===== src/rtl/reaction_pkg.sv =====
// Shared definitions for the reaction timer controller.
//   state_t      : controller state encoding
//   TIME_W       : width of the measured reaction time (ms)
//   ms_cycles()  : clock cycles per millisecond, never below 1
package reaction_pkg;

    localparam int TIME_W = 10;

    typedef enum logic [2:0] {
        S_IDLE     = 3'd0,
        S_WAIT_RND = 3'd1,
        S_TIMING   = 3'd2,
        S_DONE     = 3'd3,
        S_EARLY    = 3'd4,
        S_TIMEOUT  = 3'd5
    } state_t;

    function automatic int ms_cycles(input int clk_freq_hz);
        return (clk_freq_hz / 1000 > 1) ? (clk_freq_hz / 1000) : 1;
    endfunction

endpackage


===== src/rtl/reaction_timer_ctrl_ms_tick_gen.sv =====
// Millisecond tick prescaler.
//   clk   : system clock
//   rst_n : asynchronous active-low reset
//   clr   : synchronous clear; holds the prescaler at its reload value
//   tick  : single-cycle pulse once every CLK_FREQ_HZ/1000 cycles
// Implemented as a down-counter with terminal-count compare. While clr is
// high the counter sits at its reload value, so the first tick after clr
// drops is consumed exactly CLK_FREQ_HZ/1000 edges later.
module ms_tick_gen
    import reaction_pkg::*;
#(
    parameter int CLK_FREQ_HZ = 100_000_000
) (
    input  logic clk,
    input  logic rst_n,
    input  logic clr,
    output logic tick
);

    localparam int CYC = ms_cycles(CLK_FREQ_HZ);
    localparam int W   = (CYC > 1) ? $clog2(CYC) : 1;
    localparam logic [W-1:0] RELOAD = W'(CYC - 1);

    logic [W-1:0] r_cnt;

    always_ff @(posedge clk or negedge rst_n) begin
        if (!rst_n) begin
            r_cnt <= '0;
        end else if (clr || (r_cnt == '0)) begin
            r_cnt <= RELOAD;
        end else begin
            r_cnt <= r_cnt - W'(1);
        end
    end

    // Suppressed during clear so a stale terminal count cannot leak out.
    assign tick = !clr && (r_cnt == '0);

endmodule


===== src/rtl/reaction_timer_ctrl.sv =====
// Reaction timer controller.
//   clk, rst_n   : system clock, asynchronous active-low reset
//   start        : arms a trial (ignored while busy)
//   stop         : reaction button pulse
//   delay        : end of the upstream random wait
//   led_stim     : stimulus LED, high while timing
//   time_ms      : measured reaction time in ms
//   result_valid : time_ms holds a completed measurement
//   early_err    : stop arrived before the stimulus
//   timeout      : MAX_MS elapsed without stop
//   busy         : trial in progress (WAIT_RND or TIMING)
//
// state      | meaning
// -----------+------------------------------------------------
// IDLE       | after reset, waiting for start
// WAIT_RND   | armed, waiting for delay (stop here is early)
// TIMING     | LED on, counting ms until stop or MAX_MS
// DONE       | valid measurement held until next start
// EARLY      | stop came before stimulus, held until start
// TIMEOUT    | no stop within MAX_MS, held until start
module reaction_timer_ctrl
    import reaction_pkg::*;
#(
    parameter int CLK_FREQ_HZ = 100_000_000,
    parameter int MAX_MS      = 1000
) (
    input  logic              clk,
    input  logic              rst_n,
    input  logic              start,
    input  logic              stop,
    input  logic              delay,
    output logic              led_stim,
    output logic [TIME_W-1:0] time_ms,
    output logic              result_valid,
    output logic              early_err,
    output logic              timeout,
    output logic              busy
);

    localparam logic [TIME_W-1:0] MAX_LAST = TIME_W'(MAX_MS - 1);

    state_t            r_state;
    state_t            w_state_nxt;
    logic              w_tick;
    logic              w_clr;
    logic [TIME_W-1:0] r_time_ms;

    // Prescaler runs only in TIMING; held in reload elsewhere so that entry
    // to TIMING restarts the ms period.
    assign w_clr = (r_state != S_TIMING);

    ms_tick_gen #(
        .CLK_FREQ_HZ(CLK_FREQ_HZ)
    ) u_ms_tick_gen (
        .clk  (clk),
        .rst_n(rst_n),
        .clr  (w_clr),
        .tick (w_tick)
    );

    always_comb begin
        w_state_nxt = r_state;
        case (r_state)
            S_IDLE: begin
                if (start) w_state_nxt = S_WAIT_RND;
            end
            S_WAIT_RND: begin
                // stop has priority: a same-cycle stop+delay is an early press
                if (stop)       w_state_nxt = S_EARLY;
                else if (delay) w_state_nxt = S_TIMING;
            end
            S_TIMING: begin
                // stop beats a coincident tick
                if (stop)                               w_state_nxt = S_DONE;
                else if (w_tick && r_time_ms == MAX_LAST) w_state_nxt = S_TIMEOUT;
            end
            S_DONE, S_EARLY, S_TIMEOUT: begin
                if (start) w_state_nxt = S_WAIT_RND;
            end
            default: w_state_nxt = S_IDLE;
        endcase
    end

    always_ff @(posedge clk or negedge rst_n) begin
        if (!rst_n) begin
            r_state <= S_IDLE;
        end else begin
            r_state <= w_state_nxt;
        end
    end

    // time_ms is zero throughout WAIT_RND, so it enters TIMING (and EARLY)
    // at zero. It stops advancing at MAX_MS because the FSM leaves TIMING
    // on that same tick.
    always_ff @(posedge clk or negedge rst_n) begin
        if (!rst_n) begin
            r_time_ms <= '0;
        end else if (w_state_nxt == S_WAIT_RND || r_state == S_WAIT_RND) begin
            r_time_ms <= '0;
        end else if (r_state == S_TIMING && !stop && w_tick) begin
            r_time_ms <= r_time_ms + TIME_W'(1);
        end
    end

    assign led_stim     = (r_state == S_TIMING);
    assign time_ms      = r_time_ms;
    assign result_valid = (r_state == S_DONE);
    assign early_err    = (r_state == S_EARLY);
    assign timeout      = (r_state == S_TIMEOUT);
    assign busy         = (r_state == S_WAIT_RND) || (r_state == S_TIMING);

endmodule


===== config.mk =====
export PLATFORM = ihp-sg13g2
export DESIGN_NAME = reaction_timer_ctrl
export DESIGN_NICKNAME = d
export VERILOG_FILES = /design/src/rtl/reaction_pkg.sv /design/src/rtl/reaction_timer_ctrl_ms_tick_gen.sv /design/src/rtl/reaction_timer_ctrl.sv
export SDC_FILE = /design/constraint.sdc
export NUM_CORES = 1
export LEC_CHECK = 0
export BUFFER_PORTS_ARGS = -buffer_cell sg13g2_buf_4
export CAP_MARGIN = 20
export CORE_MARGIN = 25
export CORE_UTILIZATION = 45
export CTS_BUF_LIST = sg13g2_buf_2 sg13g2_buf_4 sg13g2_buf_8
export CTS_CLUSTER_DIAMETER = 200
export DETAILED_ROUTE_END_ITERATION = 12
export PLACE_DENSITY = 0.66
export SYNTH_ARGS = -nofsm -noshare
export SYNTH_HDL_FRONTEND = slang
export SYNTH_SLANG_ARGS = --single-unit

===== constraint.sdc =====
create_clock -name clk -period 1.6 [get_ports clk]
set_clock_uncertainty 0.15 [all_clocks]
set_input_delay 0.32 -clock clk [delete_from_list [all_inputs] [get_ports clk]]
set_output_delay 0.32 -clock clk [all_outputs]
set_load 0.1 [all_outputs]

# After elaboration in Yosys (flattened, before gate mapping)
# Cells that the tools add are included.
dict set report totals {
  reg_bits 30
  latchBits 0
  ramBits 0
  romBits 0
  in_bits 5
  out_inout_bits 15
  elab_cells 35
  mem_count 0
}
dict set report op_classes {
  n_addsub 2
  mul 0
  div 0
  magnitude_cmp 0
  n_eq_ne 8
  n_shift 0
  muxes 9
  n_bitwise 0
  n_reduce_logical 13
}
# op count
set ops {}
lappend ops {{$mux 10} 2}
lappend ops {{$logic_not 17->1} 1}
lappend ops {{$mux 17} 1}
lappend ops {{$sub 17x1->17 const B} 1}
lappend ops {{$mux 3} 5}
lappend ops {{$add 10x1->10 const B} 1}
lappend ops {{$eq 10x10->1 const B} 1}
lappend ops {{$pmux 3 s3} 1}
lappend ops {{$eq 3x1->1 const B} 2}
lappend ops {{$eq 3x2->1 const B} 2}
lappend ops {{$eq 3x3->1 const B} 2}
lappend ops {{$logic_and 1x1->1} 4}
lappend ops {{$reduce_or 4->1} 1}
lappend ops {{$logic_not 3->1} 1}
lappend ops {{$logic_or 1x1->1} 3}
lappend ops {{$ne 3x2->1 const B} 1}
lappend ops {{$logic_not 1->1} 2}
lappend ops {{$reduce_bool 2->1} 1}

# Depth between registers and ports, before layout
dict set report logic_depth {
  word_depth 10
  mapped_depth 7
  mapped_depth_nobuf 5
}

# Modules after synthesis
# From an unflattened synthesis, not the netlist that was laid out.
dict set report hier_totals {
  cells_unflattened 169
  area_unflattened_um2 2886.7
}
# mod n_inst cells_per_inst area_each_um2 seq_area_each_um2
set by_module_without_submodules {}
lappend by_module_without_submodules {ms_tick_gen 1 80 1453.3 832.8}
lappend by_module_without_submodules {reaction_timer_ctrl 1 89 1433.3 636.9}

# Least setup slack after synthesis
# Ideal clock, no wire load.
dict set report synth_timing {
  path_kind {register -> output}
  startpoint {register r_state[2]}
  endpoint {output early_err}
  arrival_ns 1.247
  t_required_ns 1.130
  path_slack_ns -0.117
  stages_incl_launch_ff 3
  n_path_buf 0
  cell_sequence {dfrbpq_1 inv_1 nor3_1}
}
dict set report synth_via {
  elab_chain_cells 1
}
# item line
set synth_rtl {}
lappend synth_rtl {{from (decl)} reaction_timer_ctrl.sv:42} ;# state_t r_state;
lappend synth_rtl {{from (signal assigned)} reaction_timer_ctrl.sv:88} ;# r_state <= w_state_nxt;
lappend synth_rtl {{$eq 3x3->1} reaction_timer_ctrl.sv:108} ;# assign early_err = (r_state == S_EARLY);
lappend synth_rtl {{to (decl)} reaction_timer_ctrl.sv:35} ;# output logic early_err,
# No other way between the ends.

# Worst setup path after layout
dict set report layout_timing {
  startpoint {register r_state[1]}
  endpoint {output led_stim}
}
dict set report layout_via {
  elab_chain_cells 1
}
# item line
set layout_rtl {}
lappend layout_rtl {{$eq 3x2->1} reaction_timer_ctrl.sv:105} ;# assign led_stim = (r_state == S_TIMING);
lappend layout_rtl {{to (decl)} reaction_timer_ctrl.sv:32} ;# output logic led_stim,
# No other way between the ends.

==> flow_summary.ini <==
[clocking]
htree_levels = 3
tritoncts = built
path_clk_slew_ns = 0.04
cts_root_buf = buf_4
cts_buffer_depth = 2
cts.sinks = 30
cts_made_buffers = 9
postCtsSetupBuffers = 0
clk_latency_ns = 0.22
ctsHoldBuffers = 0
post_cts_resize_count = 0

[placement]
place_ws_ns = 0.1034
routabilityCongestion = 0.4770
port_buffers = 19
hpwl_um = 3683
placed_cells = 200

[final_layout]
nets = 216
final_cell_mix = dfrbpq_1 (30), buf_4 (27), nor2_1 (21), o21ai_1 (17), buf_1 (17)
diodes = 0
mostFrequentLayoutCell = dfrbpq_1
final_util = 0.5561
drive_above_1_share = 0.1517
n_fill_cell = 335
area_delta_synth_final_pct = 15.85
fin_cells = 211

[detailed_routing]
drtIter0Drc = 50
firstDrtPassIters = 4
drcViolationCount = 0
avgRoutedWirePerCell_um = 22.91
avgViaCountPerCell = 6.275
drt_wl_total_um = 4835
final_antenna_net_count = 0
vias = 1324

[setup_path]
timing.rr.start = u_ms_tick_gen.r_cnt[3]
r2r-end = time_ms[7]
crit_path_max_incr_delay_ns = 0.23
arrival_ns = 1.01
crit_chain = nor2b_1, buf_1, and2_2, buf_8
critPathMaxFanout = 6
cp-start-kind = register
rr_worst_depth = 6
path_class = register to primary output
critPathRequiredTime_ns = 1.13
slowest_stage = dfrbpq_1
worst_setup_path_end_kind = primary output
r2r_slack_ns = 0.12

[power_and_ir_drop]
pwr-share-comb = 0.284
power.total_mw = 2.073
p_sw_mw = 0.6173
seqPwrFrac = 0.530
power.density_mw_per_mm2 = 622.8
p_int_mw = 1.456
p_clk_frac = 0.186
peakVddDrop_uv = 6029
switching_share = 0.2977
p_leak_nw = 181.6

[sta]
period_minus_slack_ns = 1.481
slew_viol_final = 0
fin_crit_sh = 0.9254
finalHoldViolations = 0
worst_pin_slew_ns = 0.2952
rsz0062_at_grt = false
drv_fanout = 0
setup_viol = 0
relSlewSlack = 0.8823
fin_ws_ns = 0.1194
max_freq_ghz = 0.6754

[global_routing]
grt_usage = 0.04119
grt.overflow.total = 0
grt_pass1_wl_um = 7984
antenna_found_initial = 0
grt_max_degree = 9
grt_pass1_vias = 1371

[worst_hold_path]
hp-class = input pin to async pin

[floorplan]
start_util = 0.4800
chipHeight_um = 129.9
num_rows = 20
tapCellCount = 0
die_area_mm2 = 0.01688
num_io_pins = 20
die_x_um = 129.9
core_mm2 = 0.005988

[outcome]
status = finished clean

[logic_synthesis]
seq_area_frac_synth = 0.5114
synth_area_mm2 = 0.002874
yosysUniqueCellTypes = 28
postSynthAreaPerCell_um2 = 16.71
synth_warnings = 1
postSynthCellCount = 172
synthesis.nets = 177
synth_seq_cells = 30
synth_ff_type = dfrbpq_1

[run]
max_cap_viol_count = 0
cell usage after synthesis (3+ instances only):
library cell | n | share of area
nor3_1 | 8 | 0.025
nor2b_1 | 5 | 0.016
inv_1 | 6 | 0.011
buf_2 | 4 | 0.013
o21ai_1 | 17 | 0.054
or3_1 | 5 | 0.022
dfrbpq_1 | 30 | 0.51
nand4_1 | 3 | 0.011
nor2_1 | 21 | 0.053
nand2_1 | 11 | 0.028
xor2_1 | 3 | 0.015
nand3_1 | 6 | 0.019
a21o_1 | 3 | 0.013
xnor2_1 | 9 | 0.045
nand2b_1 | 6 | 0.019
a21oi_1 | 8 | 0.025
nor4_1 | 4 | 0.015
nand3b_1 | 4 | 0.018
or2_1 | 5 | 0.016
power by group through the flow:
stage | Sequential, mW | Clock (mW) | Combinational (mW)
2_1_floorplan | 1.10 | 0 | 0.452
3_3_place_gp | 1.11 | 0 | 0.566
3_5_place_dp | 1.11 | 0 | 0.576
4_1_cts | 1.10 | 0.397 | 0.578
5_1_grt | 1.11 | 0.429 | 0.645
6_report | 1.10 | 0.385 | 0.588
worst max-delay path by stage:
stage | startpoint | to | slack (ns) | depth (start not counted)
finish | r_state[1] | led_stim | 0.12 | 4
global route | u_ms_tick_gen.r_cnt[2] | time_ms[9] | 0.007 | 6
CTS | r_state[1] | led_stim | 0.03 | 4
detailed placement | stop | time_ms[7] | 0.10 | 7
global placement | stop | time_ms[9] | 0.14 | 7
floorplan | r_state[2] | early_err | -0.12 | 2
layout make-up:
type,instances,area (µm²),share of cell area
clock buffer,9,130.6,0.03924
sequential,30,1470,0.4414
inverter,6,32.66,0.009809
multi-input combinational,128,1277,0.3837
clock inverter,2,10.89,0.003270
timing repair buffer,36,408.2,0.1226
sequential cells by signal, indices dropped and copies added, names as in the netlist:
name,count
time_ms,10
r_state,3
u_ms_tick_gen.r_cnt,17
metal layers:
metal | track usage | routed length [µm]
Metal5 | 0 | 0
Metal4 | 0 | 78
Metal3 | 0.06859 | 2249
Metal2 | 0.09947 | 2507
logic make-up (layout without fill, tap and decap cells):
logic type / count (synthesis) / after routing / synth area share
buf+inv: 14 / 53 / 0.04482
xor+xnor: 12 / 12 / 0.06061
simple gates: 86 / 86 / 0.2835
flops: 30 / 30 / 0.5114
compound gates: 30 / 30 / 0.09972
through the flow:
stage               hold WS (ns)  cell area (µm²)  TNS, ns
floorplan                 0.1328             2874  -0.2337
global placement          0.1468             3177        0
detailed placement        0.1525             3177        0
CTS                       0.1478             3319        0
global route              0.1346             3329        0
finish                    0.1542             3329        0
critical path, delay by kind of cell, from the launching register on:
family        cells  cell delay, ns
simple gates      2            0.31
flops             1            0.23
buf+inv           2            0.26
Note: power is estimated with default switching activity, not from simulation.
